--- src/rtl/sgd_pkg.sv ---
// ============================================================================
//  Module  : sgd_pkg
//  Brief   : Shared sizing defaults and loader state encoding for the SGD path.
//  Revision: 1.0 - initial release
// ============================================================================
`default_nettype none

package sgd_pkg;

    localparam int c_word_width   = 16;
    localparam int c_max_features = 15;
    localparam int c_addr_width   = 12;
    localparam int c_rec_width    = c_word_width * (c_max_features + 1);

    typedef enum logic [1:0] {
        ST_IDLE  = 2'd0,
        ST_SHIFT = 2'd1,
        ST_FLUSH = 2'd2,
        ST_DONE  = 2'd3
    } state_t;

    function automatic int rec_width(input int word_w, input int max_feat);
        return word_w * (max_feat + 1);
    endfunction

endpackage

`default_nettype wire

--- src/rtl/serial_word_deser.sv ---
// ============================================================================
//  Module  : serial_word_deser
//  Brief   : Collects LANES-bit beats into one word; flags the completing beat.
//  Revision: 1.0 - initial release
// ============================================================================
`default_nettype none

module serial_word_deser #(
    parameter int WORD_WIDTH = 16,
    parameter int LANES      = 1,
    parameter int MSB_FIRST  = 0
) (
    input  logic                  clk,
    input  logic                  rst_n,
    input  logic                  clr,
    input  logic                  en,
    input  logic [LANES-1:0]      s_in,
    output logic [WORD_WIDTH-1:0] word,
    output logic                  word_valid
);

    localparam int c_beats = WORD_WIDTH / LANES;
    localparam int c_bw    = (c_beats > 1) ? $clog2(c_beats) : 1;

    logic [WORD_WIDTH-1:0] r_shift;
    logic [c_bw-1:0]       r_beat;
    logic [WORD_WIDTH-1:0] w_next;
    logic                  w_last;

    assign w_last = (r_beat == c_bw'(c_beats - 1));

    // Lane 0 is always the earliest bit, so it lands furthest from the insertion point.
    generate
        if (MSB_FIRST != 0) begin : g_msb_first
            logic [LANES-1:0] w_rev;
            always_comb begin
                w_rev = '0;
                for (int i = 0; i < LANES; i++) begin
                    w_rev[i] = s_in[LANES-1-i];
                end
            end
            assign w_next = (r_shift << LANES) | WORD_WIDTH'(w_rev);
        end else begin : g_lsb_first
            assign w_next = (r_shift >> LANES) | (WORD_WIDTH'(s_in) << (WORD_WIDTH - LANES));
        end
    endgenerate

    assign word       = w_next;
    assign word_valid = en && w_last;

    always_ff @(posedge clk or negedge rst_n) begin
        if (!rst_n) begin
            r_shift <= '0;
            r_beat  <= '0;
        end else if (clr) begin
            r_shift <= '0;
            r_beat  <= '0;
        end else if (en) begin
            if (w_last) begin
                r_shift <= '0;
                r_beat  <= '0;
            end else begin
                r_shift <= w_next;
                r_beat  <= r_beat + 1'b1;
            end
        end
    end

endmodule

`default_nettype wire

--- src/rtl/serial_dataset_loader.sv ---
// ============================================================================
//  Module  : serial_dataset_loader
//  Brief   : Deserialises training records and writes them into the dataset RAM.
//  Revision: 1.0 - initial release
// ============================================================================
`default_nettype none

module serial_dataset_loader
    import sgd_pkg::*;
#(
    parameter int WORD_WIDTH   = c_word_width,
    parameter int MAX_FEATURES = c_max_features,
    parameter int ADDR_WIDTH   = c_addr_width,
    parameter int LANES        = 1,
    parameter int MSB_FIRST    = 0
) (
    input  logic                                   clk,
    input  logic                                   rst_n,
    input  logic                                   start,
    input  logic [3:0]                             feat,
    input  logic [ADDR_WIDTH-1:0]                  data_points,
    input  logic [LANES-1:0]                       s_in,
    input  logic                                   s_valid,
    output logic                                   wr_en,
    output logic [ADDR_WIDTH-1:0]                  wr_addr,
    output logic [WORD_WIDTH*(MAX_FEATURES+1)-1:0] wr_data,
    output logic                                   busy,
    output logic                                   done,
    output logic                                   err
);

    localparam int c_rec_w = rec_width(WORD_WIDTH, MAX_FEATURES);

    state_t                r_state;
    state_t                w_next_state;
    logic [3:0]            r_feat;
    logic [ADDR_WIDTH-1:0] r_dp;
    logic [ADDR_WIDTH-1:0] r_rec;
    logic [3:0]            r_word_idx;
    logic [c_rec_w-1:0]    r_asm;
    logic [c_rec_w-1:0]    w_masked;
    logic                  r_err;
    logic                  w_feat_bad;
    logic                  w_beat_en;
    logic                  w_deser_clr;
    logic [WORD_WIDTH-1:0] w_word;
    logic                  w_word_valid;

    assign w_feat_bad  = ({1'b0, feat} > 5'(MAX_FEATURES));
    assign w_beat_en   = (r_state == ST_SHIFT) && s_valid;
    assign w_deser_clr = (r_state != ST_SHIFT);

    serial_word_deser #(
        .WORD_WIDTH (WORD_WIDTH),
        .LANES      (LANES),
        .MSB_FIRST  (MSB_FIRST)
    ) u_deser (
        .clk        (clk),
        .rst_n      (rst_n),
        .clr        (w_deser_clr),
        .en         (w_beat_en),
        .s_in       (s_in),
        .word       (w_word),
        .word_valid (w_word_valid)
    );

    always_ff @(posedge clk or negedge rst_n) begin
        if (!rst_n) begin
            r_state <= ST_IDLE;
        end else begin
            r_state <= w_next_state;
        end
    end

    always_comb begin
        w_next_state = r_state;
        case (r_state)
            ST_IDLE:  if (start && !w_feat_bad) w_next_state = ST_SHIFT;
            ST_SHIFT: if (w_word_valid && (r_word_idx == 4'd0)) w_next_state = ST_FLUSH;
            ST_FLUSH: w_next_state = (r_rec == r_dp) ? ST_DONE : ST_SHIFT;
            ST_DONE:  w_next_state = ST_IDLE;
            default:  w_next_state = ST_IDLE;
        endcase
    end

    always_ff @(posedge clk or negedge rst_n) begin
        if (!rst_n) begin
            r_feat     <= '0;
            r_dp       <= '0;
            r_rec      <= '0;
            r_word_idx <= '0;
            r_asm      <= '0;
            r_err      <= 1'b0;
        end else begin
            r_err <= 1'b0;
            case (r_state)
                ST_IDLE: begin
                    if (start) begin
                        if (w_feat_bad) begin
                            r_err <= 1'b1;
                        end else begin
                            r_feat     <= feat;
                            r_dp       <= data_points;
                            r_word_idx <= feat;
                            r_rec      <= '0;
                            r_asm      <= '0;
                        end
                    end
                end
                ST_SHIFT: begin
                    if (w_word_valid) begin
                        for (int j = 0; j <= MAX_FEATURES; j++) begin
                            if (r_word_idx == 4'(j)) begin
                                r_asm[j*WORD_WIDTH +: WORD_WIDTH] <= w_word;
                            end
                        end
                        if (r_word_idx != 4'd0) begin
                            r_word_idx <= r_word_idx - 4'd1;
                        end
                    end
                end
                ST_FLUSH: begin
                    r_asm      <= '0;
                    r_word_idx <= r_feat;
                    if (r_rec != r_dp) begin
                        r_rec <= r_rec + 1'b1;
                    end
                end
                default: ;
            endcase
        end
    end

    // Slices above the captured feature count never reach the RAM, whatever they hold.
    always_comb begin
        w_masked = '0;
        for (int j = 0; j <= MAX_FEATURES; j++) begin
            if (4'(j) <= r_feat) begin
                w_masked[j*WORD_WIDTH +: WORD_WIDTH] = r_asm[j*WORD_WIDTH +: WORD_WIDTH];
            end
        end
    end

    assign wr_en   = (r_state == ST_FLUSH);
    assign wr_addr = r_rec;
    assign wr_data = w_masked;
    assign busy    = (r_state == ST_SHIFT) || (r_state == ST_FLUSH);
    assign done    = (r_state == ST_DONE);
    assign err     = r_err;

endmodule

`default_nettype wire
--- config.mk ---
export PLATFORM = asap7
export DESIGN_NAME = serial_dataset_loader
export DESIGN_NICKNAME = d
export VERILOG_FILES = /design/src/rtl/sgd_pkg.sv /design/src/rtl/serial_word_deser.sv /design/src/rtl/serial_dataset_loader.sv
export SDC_FILE = /design/constraint.sdc
export NUM_CORES = 1
export LEC_CHECK = 0
export BUFFER_PORTS_ARGS = -buffer_cell BUFx2_ASAP7_75t_R
export CAP_MARGIN = 40
export CORE_UTILIZATION = 50
export CORNER = TC
export DETAILED_ROUTE_END_ITERATION = 10
export PLACE_DENSITY = 0.73
export SETUP_SLACK_MARGIN = 20.0
export SYNTH_ARGS = -nofsm -noshare
export SYNTH_HDL_FRONTEND = slang
export SYNTH_SLANG_ARGS = --single-unit
--- constraint.sdc ---
# times in ps, capacitances in fF
create_clock -name clk -period 423 [get_ports clk]
set_clock_uncertainty 15 [all_clocks]
set_input_delay 21.15 -clock clk [delete_from_list [all_inputs] [get_ports clk]]
set_output_delay 21.15 -clock clk [all_outputs]
set_load 0.5 [all_outputs]
# == Word level (Yosys, flattened, before mapping) ==
# Index checks and enable logic that the tools add are counted.
# Widths: inputs -> output; s select.
# totals
word_cells,166
output_inout_bits,272
register_bits,310
# op_classes
n_bitwise,1
n_mux,51
n_reduce_logical,30
add_sub_neg,3
n_lt_le_gt_ge,15
n_eq_ne,43
# ops
operator,n
$pmux 256 s3,1
$mux 16,34
$mux 256,2
$reduce_and 4->1,17
$ne 2x2->1 const B,20
$eq 4x4->1 const B,9
$le 4x4->1 const A,8
$mux 12,2
$mux 4,6
$pmux 12 s2,1
$eq 4x3->1 const B,4
$le 3x4->1 const A,4
$or 15x16->16,1
$add 12x1->12 const B,1
$eq 12x12->1,1
$ne 12x12->1,1
$pmux 4 s3,1
$eq 4x2->1 const B,2
$le 2x4->1 const A,2
$pmux 2 s4,1
$mux 2,3
$add 4x1->4 const B,1
$eq 2x2->1 const B,2
$eq 4x1->1 const B,1
13 further kinds,18

# == Depth between registers and ports, before layout ==
# Gate-level depths: netlist of the first run.
# logic_depth
word_depth,6
ltp_mapped,9
ltp_nobuf,7

# == Hierarchy ==
# A second synthesis of the first run with hierarchy kept.
# unflattened
hier_cells,1508
hier_area_um2,226.005
# by_module_without_submodules
module,area_each_um2,seq_area_each_um2,cells_per_inst,n_inst
serial_dataset_loader,213.349,109.933,1432,1
serial_word_deser,12.655,7.203,76,1

# == Worst setup path before layout of the first run ==
# Ideal clock, no wire load.
# synth_timing
path_kind,register to register
start,reg u_deser.r_beat[0]
end,reg r_asm[178]
arrival_ps,279.0
path_stages_with_launch,10
path_buffers,3
slack_ps,110.0
setup_time_ps,19.0
cell_sequence,DFFASRHQNx1 OR4x1 BUFx6f NOR2x2 AOI21x1 BUFx6f AO21x2 BUFx6f NAND2x1 OA21x2
# synth_between
elab_chain_cells,4
# synth_rtl
item,line,text
"start, declared",serial_word_deser.sv:26,logic [c_bw-1:0] r_beat;
"start signal, assigned",serial_word_deser.sv:64,r_beat <= r_beat + 1'b1;
$eq 4x4->1,serial_word_deser.sv:30,assign w_last = (r_beat == c_bw'(c_beats - 1));
$logic_and 1x1->1,serial_word_deser.sv:49,assign word_valid = en && w_last;
$ne 2x2->1 (no line),-,
$reduce_and 4->1 (no line),-,
"end signal, assigned by index",serial_dataset_loader.sv:114,r_asm[j*WORD_WIDTH +: WORD_WIDTH] <= w_word;
"end, declared",serial_dataset_loader.sv:40,logic [c_rec_w-1:0] r_asm;
# No other way between the ends.
# A chain may end at the register's enable or synchronous reset.

# == Worst setup path in the final report of the first run ==
# layout_timing
start,reg u_deser.r_beat[0]
end,reg r_asm[91]
# The elaborated chain is that of the path after synthesis.

==> results of run 1 <==
-- worst max-delay path, delay by kind of cell, from the launching register on --
kind            cells  cell delay, ps
compound gates      3             122
buf+inv             1              42
flops               1              71
simple gates        3             114
-- final cells by class --
| cell class | instances | area (µm²) |
|---|---|---|
| clock inverters | 2 | 0.190 |
| multi-input cells | 1003 | 94.8 |
| fillers | 2328 | 168 |
| clock buffers | 59 | 9.00 |
| well taps | 156 | 4.55 |
| repair buffers | 457 | 36.0 |
| inverters | 48 | 2.17 |
| tie cells | 310 | 13.6 |
| flip-flops and latches | 309 | 117 |
-- logic make-up after synthesis --
| group | after synthesis | share of synthesized area [%] |
|---|---|---|
| AND/OR/NAND/NOR | 617 | 24.3 |
| AO/OA/AOI/OAI | 360 | 16.4 |
| flip-flops | 309 | 52.1 |
| buffers and inverters | 180 | 6.52 |
| XOR/XNOR | 10 | 0.713 |
| other | 2 | 0.0389 |
-- state kept, by name, summed over array words and instances, names as in the netlist --
name and count:
r_dp 12, r_word_idx 4, r_asm 256, u_deser.r_beat 4
u_deser.r_shift 15, r_feat 4, wr_addr 12, r_state 2
-- routing by layer --
metal | vias to the layer above | share of wire (%) | GRT usage [%]
M2 | 9570 | 34 | 29.8
M1 | 5842 | - | -
M3 | 1387 | 50 | 25.2
M4 | 214 | 13 | 3.91
M5 | 0 | 3.0 | 2.57
M7 | - | 0 | 0
M6 | 0 | 0 | 0
-- stage by stage --
stage,instance area (µm²),setup slack (ps)
2_1_floorplan,238,110
3_3_place_gp,255,6.40
3_5_place_dp,255,22.0
4_1_cts,273,16.1
5_1_grt,277,7.34
6_report,277,18.3
-- repair_timing --
item	4_1_cts	5_1_grt
pin swaps	0	2
hold buffers	99	0
gates cloned	1	15
hold endpoints to repair	244	0
endpoints found under the setup margin	177	323
setup buffers	7	25
-- power by group through the flow --
stage | registers, µW | clock network, µW | logic (µW)
final | 1700 | 706 | 2130
after global placement | 1730 | 0 | 1990
after global routing | 1720 | 738 | 2240
after floorplan | 1660 | 0 | 1380
after detailed placement | 1730 | 0 | 2010
after CTS | 1700 | 708 | 2100
-- worst min path at each step --
stage	from	to
6_report	start	r_state[0]$_DFFE_PN0P_
5_1_grt	start	r_state[0]$_DFFE_PN0P_
4_1_cts	start	r_state[0]$_DFFE_PN0P_
3_5_place_dp	rst_n	r_asm[12]$_DFFE_PN0P_
3_3_place_gp	rst_n	r_asm[12]$_DFFE_PN0P_
2_1_floorplan	rst_n	r_asm[0]$_DFFE_PN0P_
-- layout by cell type (no fill, tap or decap), drive strengths merged --
cell       Yosys  routed
NAND2        273     273
AOI21          4       4
OA211          4       4
NOR2         274     274
TIELO          1       1
OA222          1       1
XOR2           2       2
AND4           8       8
AO221          1       1
TIEHI          1     309
AND3          17      17
AO32           2       2
AND5           3       3
DFFASRHQN    309     309
AO22          12      12
OR2           10      10
OAI21          4       4
OR5            2       2
OR4           14      14
AOI221         1       1
OR3            7       7
OA21         265     265
AO21          66      82
INV           48      50
XNOR2          8       8
BUF          132     516
AND2           9       9
==> summary.md, run 1 <==
| Metric | Value |
|---|---|
| Max VDD drop | 6520 µV |
| Comb power frac | 47.0% |
| CP cell instances | OR4x2, NOR2x2, AOI21x1, BUFx6f, AO21x2, NAND2x1, OA21x2 |
| Setup crit end kind | flop |
| Share of layout cells above drive strength 1 | 38.6% |
| Core box area | 446 µm² |
| Main area contributors after synthesis | DFFASRHQNx1, OA21x2, NOR2x1, NAND2x1, BUFx2 |
| Crit path time final | between 400 and 500 ps |
| Clock latency on the worst-skew pair | a little over 100 ps |
| Critical path origin | u_deser.r_beat[0]$_DFFE_PN0P_ |
| WP data required | 487 ps |
| Max Cap Viol | 0 |
| CP max stage cell | DFFASRHQNx1 |
| Boundary Pins | 293 |
| Routed M4 length | 798 µm |
| Reg-to-reg startpoint | u_deser.r_beat[0]$_DFFE_PN0P_ |
| Worst R2R Setup Slack | 18 ps |
| Worst reg-to-reg path cell count | 7 |
| Rows | 78 |
| Final #Nets | 2189 |
| Fin. max-slew vios | 0 |
| Synthesized cell area | 225 µm² |
| First-pass GRT wire length | approximately 8500 µm |
| Part of the power in registers | between 30 and 40% |
| Top cell type by total area after synthesis | DFFASRHQNx1 |
| Cells after Synth | roughly 1500 |
| Fin crit share | between 90 and 100% |
| Max_slew headroom | 36.6% |
| DR WL M3 | 2980 µm |
| Vias in the first global route | 14400 |
| WS Path Type | reg -> reg |
| Worst-Margin Slew | 203 ps |
| Highest Clock Rate | 2.47 GHz |
| Leak pwr | 0.212 µW |
| Vias | 17000 |
| Via density per instance | 7.26 |
| Psw | 1620 µW |
| P_int | 2910 µW |
| Routed len/inst | between 2 and 3 µm |
| Port-buffer cells | 291 |
| GRT overflow | 0 |
| Sequential share of the synthesized area | 52.1% |
| Most common cell in the netlist | DFFASRHQNx1 |
| Count of different cell masters after synthesis | 35 |
| Final setup violation count | 0 |
| Top cell type's share of synthesized area | 52.1% |
| Reg-to-reg endpoint | r_asm[91]$_DFFE_PN0P_ |
| CTS Sinks | 309 |
| Drt drc | 0 |
| Capture point of the worst path | r_asm[91]$_DFFE_PN0P_ |
| CTS max path bufs | 3 |
| CTS clk-pin slew, worst paths | between 15 and 20 ps |
| Worst-path maximum fanout | 29 |
| Area growth, synth to finish | 23.4% |
| Smallest hold slack | approximately 8 ps |
| First-pass DRT Iterations | 4 |
| Initial Util | 50.4% |
| Die ar. | 538 µm² |
| Status | finished, final reports clean |
| Placed Cells | 2135 |
| Post-synth top cells | DFFASRHQNx1, NOR2x1, NAND2x1, OA21x2, BUFx2 |
| # diodes | 0 |
| Global Route Usage Sum | roughly an eighth |
| Synth warn | 1 |
| Global placement routability congestion | between 0.5 and 0.6 |
| WL M2 | 2060 µm |
| Fin Setup TNS | 0 ps |
| Final core occ | 62.2% |
| CTS tree | done |
| H-tree depth | 2 |
| Async set-reset flop share out of synthesis | 100% |
| Worst path max stage delay | 71 ps |
| P per Cell Area | 16300 nW/µm² |
| Die H | approximately 23 µm |
| Pwr Total | 4530 µW |
| Detailed placer's ending HPWL | 3760 µm |
| Die span in x | 23.2 µm |
| TritonCTS buffer count | 39 |
| Worst Setup Start Kind | flop |
| Fin. Hold Viols | 0 |
| Sw Share | 35.7% |
| Worst Hold Depth | 7 |
| Critical Path AT | about 470 ps |
| RSZ-0062 raised after global routing | true |
| Routed wire length | ~6000 µm |
| Avg Cell Area, Syn | ~0.15 µm² |
| Clock power share | 15.6% |
| Antenna Nets Post-Route | 0 |
| Top_reg_cell synth | DFFASRHQNx1 |
| Layout Cells excl Fill | 2344 |
| Largest net degree at the start of global routing | 129 |
| CTS Root Cell | BUFx4 |
| Worst Hold Class | in -> reg |
| Seq cells post-synth | 309 |
| 1st-iter DRT viols | 394 |
No activity file was read; power rests on OpenSTA's default activity.
==> run 2: changes to the inputs <==
--- a/config.mk
+++ b/config.mk
@@ -11,5 +11,5 @@
 export CORNER = TC
 export DETAILED_ROUTE_END_ITERATION = 10
-export PLACE_DENSITY = 0.73
+export PLACE_DENSITY_LB_ADDON = 0.08
 export SETUP_SLACK_MARGIN = 20.0
 export SYNTH_ARGS = -nofsm -noshare
==> constraint.sdc (replaced) <==
# times in ps, capacitances in fF
create_clock -name clk -period 423 [get_ports clk]
set_clock_uncertainty 15 [all_clocks]
set_input_delay 84.6 -clock clk [delete_from_list [all_inputs] [get_ports clk]]
set_output_delay 84.6 -clock clk [all_outputs]
set_load 0.5 [all_outputs]
==> run 2 against run 1 <==
  * Register-to-register slack better by 15 ps
  * Clock-buffer cell count grew 6
  * Utilization up 1.4 points
  * Global-route usage is 0.18 points higher
  * Sequential power increased by 3%
  * Combinational power increased by 12%
  * Wire length down 3.6%
  * Critical path depth shrank 1
  * Sequential share of layout area down 0.94 points
  * Worst setup slack lost 12 ps
  * Hold slack gained 1.8 ps
  * Cell area increased by 2.3%
  * Highest routed layer unchanged
==> summary.md, run 2 (synthesis results as in run 1) <==
| Metric | Value |
|---|---|
| Status | finished, final reports clean (unchanged) |
| Die H | 23.2 µm (unchanged) |
| CTS Sinks | 309 (unchanged) |
| Pwr Total | 4860 µW (was 4530 µW) |
| First-pass DRT Iterations | 4 (unchanged) |
| Fin. Hold Viols | 0 (unchanged) |
| First-pass GRT wire length | 8500 µm (was 8450 µm) |
| Largest regs | r_asm (256), u_deser.r_shift (15) (unchanged) |
| H-tree depth | 2 (unchanged) |
| Leak pwr | 0.225 µW (was 0.212 µW) |
| CTS clk-pin slew, worst paths | 15 ps (about the same) |
| Worst Setup Start Kind | flop (unchanged) |
| P per Cell Area | 17100 nW/µm² (was 16300 nW/µm²) |
| Max reg flops | 256 (unchanged) |
| Highest Clock Rate | 2.40 GHz (was 2.47 GHz) |
| Clock latency on the worst-skew pair | 100 ps (was 101 ps) |
| Crit path time final | 417 ps (was 405 ps) |
| Fin crit share | 98.5% (was 95.7%) |
| Area growth, synth to finish | 26.2% (was 23.4%) |
| CTS tree | done (unchanged) |
| Rows | 78 (unchanged) |
| Die span in x | 23.2 µm (unchanged) |
| RSZ-0062 raised after global routing | true (unchanged) |
| Max_slew headroom | 41.1% (was 36.6%) |
| Vias | 16400 (was 17000) |
| Routed len/inst | 2.53 µm (was 2.57 µm) |
| Final core occ | 63.7% (was 62.2%) |
| Final instance area | 284 µm² (was 277 µm²) |
| Initial Util | 50.4% (unchanged) |
| Placed Instance Area | 258 µm² (was 255 µm²) |
| Drt drc | 0 (unchanged) |
| Worst-path maximum fanout | 8 (was 29) |
| CTS max path bufs | 3 (unchanged) |
| Critical Path AT | 317 ps (was 468 ps) |
| WS Path Type | reg -> out (was reg -> reg) |
| Via density per instance | 7.15 (was 7.26) |
| Global Route Usage Sum | 12.7% (was 12.5%) |
| Max VDD drop | 8490 µV (was 6520 µV) |
| Setup crit end kind | output pin (was flop) |
| Fin. max-slew vios | 0 (unchanged) |
| Max Cap Viol | 0 (unchanged) |
| Routed wire length | 5810 µm (was 6020 µm) |
| TritonCTS buffer count | 39 (unchanged) |
| Boundary Pins | 293 (unchanged) |
| Antenna Nets Post-Route | 0 (unchanged) |
| Largest net degree at the start of global routing | 65 (was 129) |
| Biggest register | r_asm (unchanged) |
| Placed Cells | 2156 (was 2135) |
| Final setup violation count | 0 (unchanged) |
| Vias in the first global route | 14200 (was 14400) |
| # diodes | 0 (unchanged) |
| GRT overflow | 0 (unchanged) |
| Final #Nets | 2132 (was 2189) |
| Die ar. | 538 µm² (unchanged) |
| Port-buffer cells | 291 (unchanged) |
| Worst Hold Class | in -> async (was in -> reg) |
| Smallest hold slack | 9.60 ps (was 7.78 ps) |
| Detailed placer's ending HPWL | 3840 µm (was 3760 µm) |
| Share of layout cells above drive strength 1 | 42.8% (was 38.6%) |
| Core box area | 446 µm² (unchanged) |
| Worst-Margin Slew | 188 ps (was 203 ps) |
| WP data required | 323 ps (was 487 ps) |
| Global placement routability congestion | 0.583 (was 0.575) |
| CTS Root Cell | BUFx4 (unchanged) |
| 1st-iter DRT viols | 365 (was 394) |
| Layout Cells excl Fill | 2292 (was 2344) |
| Leading cell types in the layout, fill and taps excluded | DFFASRHQNx1, TIEHIx1, NAND2x1 (was BUFx2, DFFASRHQNx1, TIEHIx1) |
[run 2: routing by layer]
metal | global-route usage [%] | routed length (µm) | vias to the layer above
M7 | 0 | 0 | -
M3 | 25.3 | 2830 | 1168
M4 | 3.66 | 659 | 210
M6 | 0 | 0 | 0
M1 | - | - | 5704
M2 | 31.1 | 2150 | 9312
M5 | 2.42 | 167 | 0
[run 2: critical path: stages (launching register included)]
cell and delay (ps):
DFFASRHQNx1 65, BUFx6f 26, OR2x6 30, BUFx3 20, AND2x6 29, NOR2x1 18, BUFx2 21
[run 2: area by class of cell]
type / instances / area (µm²)
Inverter: 48 / 2.19
Fill cell: 2370 / 162
Multi-Input combinational cell: 990 / 100
Clock inverter: 1 / 0.0875
Tap cell: 156 / 4.55
Tie cell: 310 / 13.6
Timing Repair Buffer: 413 / 36.4
Sequential cell: 309 / 117
Clock buffer: 65 / 9.43
[run 2: worst paths after layout]
check,endpoint,slack (ps),startpoint,cells past startpoint
setup / recovery,wr_data[57],6,r_feat[1]$_DFFE_PN0P_,6
hold / removal,r_asm[125]$_DFFE_PN0P_,10,rst_n,3
setup reg to reg,r_asm[192]$_DFFE_PN0P_,34,r_state[0]$_DFFE_PN0P_,7
hold reg to reg,wr_addr[8]$_DFFE_PN0P_,55,wr_addr[8]$_DFFE_PN0P_,1
max in group asynchronous,r_asm[139]$_DFFE_PN0P_,231,rst_n,4
min in group clk,r_feat[3]$_DFFE_PN0P_,13,feat[3],3
[run 2: repair_timing]
action	CTS	global route
pin swaps	7	4
cloned	8	2
hold buffers	20	12
endpoints found under the hold margin	85	12
setup buffers	24	4
setup endpoints to repair	240	228
resized for setup	89	186
[run 2: report_power, final]
group          switching, µW  internal (µW)
registers                366           1380
logic                   1070           1320
clock network            310            412
total                   1750           3110
[run 2: per-stage QoR]
step	setup slack, ps	setup TNS (ps)
6_report	6.16	0
5_1_grt	-11.0	-455
4_1_cts	2.52	0
3_5_place_dp	48.3	0
3_3_place_gp	50.4	0
2_1_floorplan	71.4	0
==> run 3: changes to the inputs <==
Settings changed: ABC_AREA set to 1, CORE_UTILIZATION 50 to 34, PLACE_DENSITY set to 0.52, PLACE_DENSITY_LB_ADDON 0.08 to not set.
==> run 3 against run 2 <==
  * Clock power fell by 1%
  * Global-route usage fell by 3.4 points
  * Maximum frequency is 0.28% lower
  * Die area is 73% higher
  * Largest cell class is now multi-input combinational cells
  * Highest routed layer unchanged
==> summary.md, run 3 <==
| Metric | Value |
|---|---|
| Antenna Nets Post-Route | 0 (unchanged) |
| Global Route Usage Sum | 9.25% (was 12.7%) |
| Worst-Margin Slew | 213 ps (was 188 ps) |
| CTS clk-pin slew, worst paths | 18 ps (was 15 ps) |
| Biggest register | r_asm (unchanged) |
| Core box area | 807 µm² (was 446 µm²) |
| Crit path time final | 418 ps (was 417 ps) |
| First-pass DRT Iterations | 4 (unchanged) |
| CP most frequent cell | BUFx6f |
| Area growth, synth to finish | 21.4% (was 26.2%) |
| Max reg flops | 256 (unchanged) |
| Critical Path AT | 318 ps (was 317 ps) |
| Sequential share of the synthesized area | 42.5% (was 52.1%) |
| Die H | 30.5 µm (was 23.2 µm) |
| Synthesized cell area | 276 µm² (was 225 µm²) |
| GR Layer Usage M2 | 23.0% (was 31.1%) |
| Routed wire length | 7450 µm (was 5810 µm) |
| Worst Setup Start Kind | flop (unchanged) |
| Worst-path maximum fanout | 8 (unchanged) |
| Fill count | 4098 (was 2370) |
| GR peak layer | M2 (unchanged) |
| 1st-iter DRT viols | 527 (was 365) |
| Commonest non-fill, non-tap cell in the layout | NAND2x1 |
| Synth warn | 1 (unchanged) |
| CTS tree | done (unchanged) |
| H-tree depth | 1 (was 2) |
| Count of different cell masters after synthesis | 32 (was 35) |
| CTS Root Cell | BUFx8 (was BUFx4) |
| Post-synth top cells | NAND2x1, DFFASRHQNx1, AO21x1, NAND3x1, NOR2x1 (was DFFASRHQNx1, NOR2x1, NAND2x1, OA21x2, BUFx2) |
| Leak pwr | 0.251 µW (was 0.225 µW) |
| Die ar. | 929 µm² (was 538 µm²) |
| Worst path max stage delay | 76 ps (was 65 ps) |
| Port-buffer cells | 291 (unchanged) |
| Worst Hold Class | in -> reg (was in -> async) |
| Seq cells post-synth | 309 (unchanged) |
| TritonCTS buffer count | 20 (was 39) |
| Fin. max-slew vios | 0 (unchanged) |
| CTS Sinks | 309 (unchanged) |
| Most common cell in the netlist | NAND2x1 (was DFFASRHQNx1) |
| Routed len/inst | 2.68 µm (was 2.53 µm) |
| Final #Nets | 2526 (was 2132) |
| Rows | 105 (was 78) |
| Avg Cell Area, Syn | 0.143 µm² (was 0.152 µm²) |
| Top cell type's share of synthesized area | 42.5% (was 52.1%) |
| Fin. Hold Viols | 0 (unchanged) |
| Setup crit end kind | output pin (unchanged) |
| Share of layout cells above drive strength 1 | 26.1% (was 42.8%) |
| Async set-reset flop share out of synthesis | 100% (unchanged) |
| CP cell instances | BUFx6f, OR3x2, BUFx6f, NOR2x1, BUFx2 (was BUFx6f, OR2x6, BUFx3, AND2x6, NOR2x1, BUFx2) |
| Global placement routability congestion | 0.548 (was 0.583) |
| CP max stage cell | DFFASRHQNx1 (unchanged) |
| WP data required | 323 ps (about the same) |
| Cells after Synth | 1936 (was 1478) |
| Vias in the first global route | 16900 (was 14200) |
| Largest regs | r_asm (256), u_deser.r_shift (15) (unchanged) |
| CTS max path bufs | 3 (unchanged) |
| Initial Util | 34.2% (was 50.4%) |
| Largest net degree at the start of global routing | 71 (was 65) |
| Vias | 19300 (was 16400) |
| Pwr Total | 5070 µW (was 4860 µW) |
| Top_reg_cell synth | DFFASRHQNx1 (unchanged) |
| WS Path Type | reg -> out (unchanged) |
| Highest Clock Rate | 2.39 GHz (was 2.40 GHz) |
| Leading cell types in the layout, fill and taps excluded | NAND2x1, DFFASRHQNx1, TIEHIx1 (was DFFASRHQNx1, TIEHIx1, NAND2x1) |
| First-pass GRT wire length | 10700 µm (was 8500 µm) |
| Detailed placer's ending HPWL | 4980 µm (was 3840 µm) |
| Main area contributors after synthesis | DFFASRHQNx1, NAND3x1, NAND2x1, AO21x1, NOR2x1 (was DFFASRHQNx1, OA21x2, NOR2x1, NAND2x1, BUFx2) |
| M3 Resource Use GR | 18.6% (was 25.3%) |
| Top delay family on crit path | buffers and inverters (was simple AND/OR/NAND/NOR gates) |
| GRT overflow | 0 (unchanged) |
| Via density per instance | 6.95 (was 7.15) |
| RSZ-0062 raised after global routing | true (unchanged) |
| Fin Setup TNS | 0 ps (unchanged) |
| Max_slew headroom | 33.3% (was 41.1%) |
| Boundary Pins | 293 (unchanged) |
| # diodes | 0 (unchanged) |
| P per Cell Area | 15100 nW/µm² (was 17100 nW/µm²) |
| Die span in x | 30.5 µm (was 23.2 µm) |
| Drt drc | 0 (unchanged) |
| Final setup violation count | 0 (unchanged) |
| Top cell type by total area after synthesis | DFFASRHQNx1 (unchanged) |
| Fin crit share | 98.8% (was 98.5%) |
| M4 GRT Util | 2.03% (was 3.66%) |
| Bufs and invs on worst path | 3 (unchanged) |
| Max Cap Viol | 0 (unchanged) |
| Status | finished, final reports clean (unchanged) |
| Max VDD drop | 5070 µV (was 8490 µV) |
| Clock latency on the worst-skew pair | 92 ps (was 100 ps) |
## run 3: cell types whose count changed after synthesis, sizes merged, moves of 11 or more
| cell | change |
|---|---|
| AND2 | +48 |
| AND3 | +13 |
| AO21 | +233 |
| AO22 | -12 |
| AO32 | +13 |
| BUF | +68 |
| INV | +89 |
| NAND2 | +55 |
| NAND3 | +264 |
| NOR2 | -24 |
| OA21 | -256 |
| OR4 | -11 |
## run 3: report_power, final
group          total (µW)  switching (µW)  internal, µW
clock                 712             326           386
sequential           1700             301          1390
combinational        2660            1370          1300
total                5070            1990          3080
## run 3: timing repair
item	CTS	global route
endpoints found under the hold margin	62	1
gates resized for setup	126	175
hold buffers	18	1
pin swaps	7	53
endpoints found under the setup margin	265	256
setup buffers	17	14
gates cloned	7	6
## run 3: area by class of cell
| cell class | instances | area, µm² | area share (%) |
|---|---|---|---|
| sequential | 309 | 117 | 35.0 |
| tap | 263 | 7.67 | 2.29 |
| multi-input combinational | 1293 | 142 | 42.3 |
| clock buffer | 30 | 7.71 | 2.30 |
| inverter | 137 | 6.18 | 1.85 |
| tie | 310 | 13.6 | 4.05 |
| timing repair buffer | 434 | 40.6 | 12.1 |
| clock inverter | 5 | 0.481 | 0.144 |
## run 3: final timing paths
check | end | slack (ps) | from | cells past startpoint
worst max register to register | r_asm[182]$_DFFE_PN0P_ | 30 | r_state[1]$_DFFE_PN0P_ | 9
min in group asynchronous | r_asm[247]$_DFFE_PN0P_ | 18 | rst_n | 3
worst max-delay path | wr_data[222] | 5 | r_feat[3]$_DFFE_PN0P_ | 5
max in group asynchronous | r_asm[73]$_DFFE_PN0P_ | 251 | rst_n | 4
worst min register to register | r_asm[160]$_DFFE_PN0P_ | 52 | r_asm[160]$_DFFE_PN0P_ | 2
worst min-delay path | u_deser.r_shift[15]$_DFFE_PN0P_ | 7 | s_in | 2
## run 3: cell families (layout without fill, tap and decap cells)
family | count (synthesis) | after routing | synth area share (%)
AND/OR/NAND/NOR | 940 | 943 | 37.5
AO/OA/AOI/OAI | 339 | 341 | 11.2
buffers and inverters | 337 | 606 | 8.35
flip-flops | 309 | 309 | 42.5
XOR/XNOR | 9 | 9 | 0.523
other | 2 | 310 | 0.0317
## run 3: routing by layer
layer / routed length [µm] / vias to the layer above
M1: - / 6997
M2: 3090 / 11100
M3: 3660 / 984
M4: 542 / 191
M5: 157 / 0
M6: 0 / 0
M7: 0 / -
## run 3: per-stage QoR
step / hold WS, ps / instances / setup WS [ps] / instance area (µm²) / util, %
2_1_floorplan: 48.4 / 2244 / 70.5 / 289 / -
3_3_place_gp: 52.4 / 2682 / 22.6 / 311 / 38.6
3_5_place_dp: 52.5 / 2683 / 17.0 / 311 / 38.6
4_1_cts: 2.32 / 2760 / 5.63 / 328 / 40.6
5_1_grt: 3.23 / 2781 / -8.47 / 335 / 41.5
6_report: 7.01 / 2781 / 5.01 / 335 / 41.5
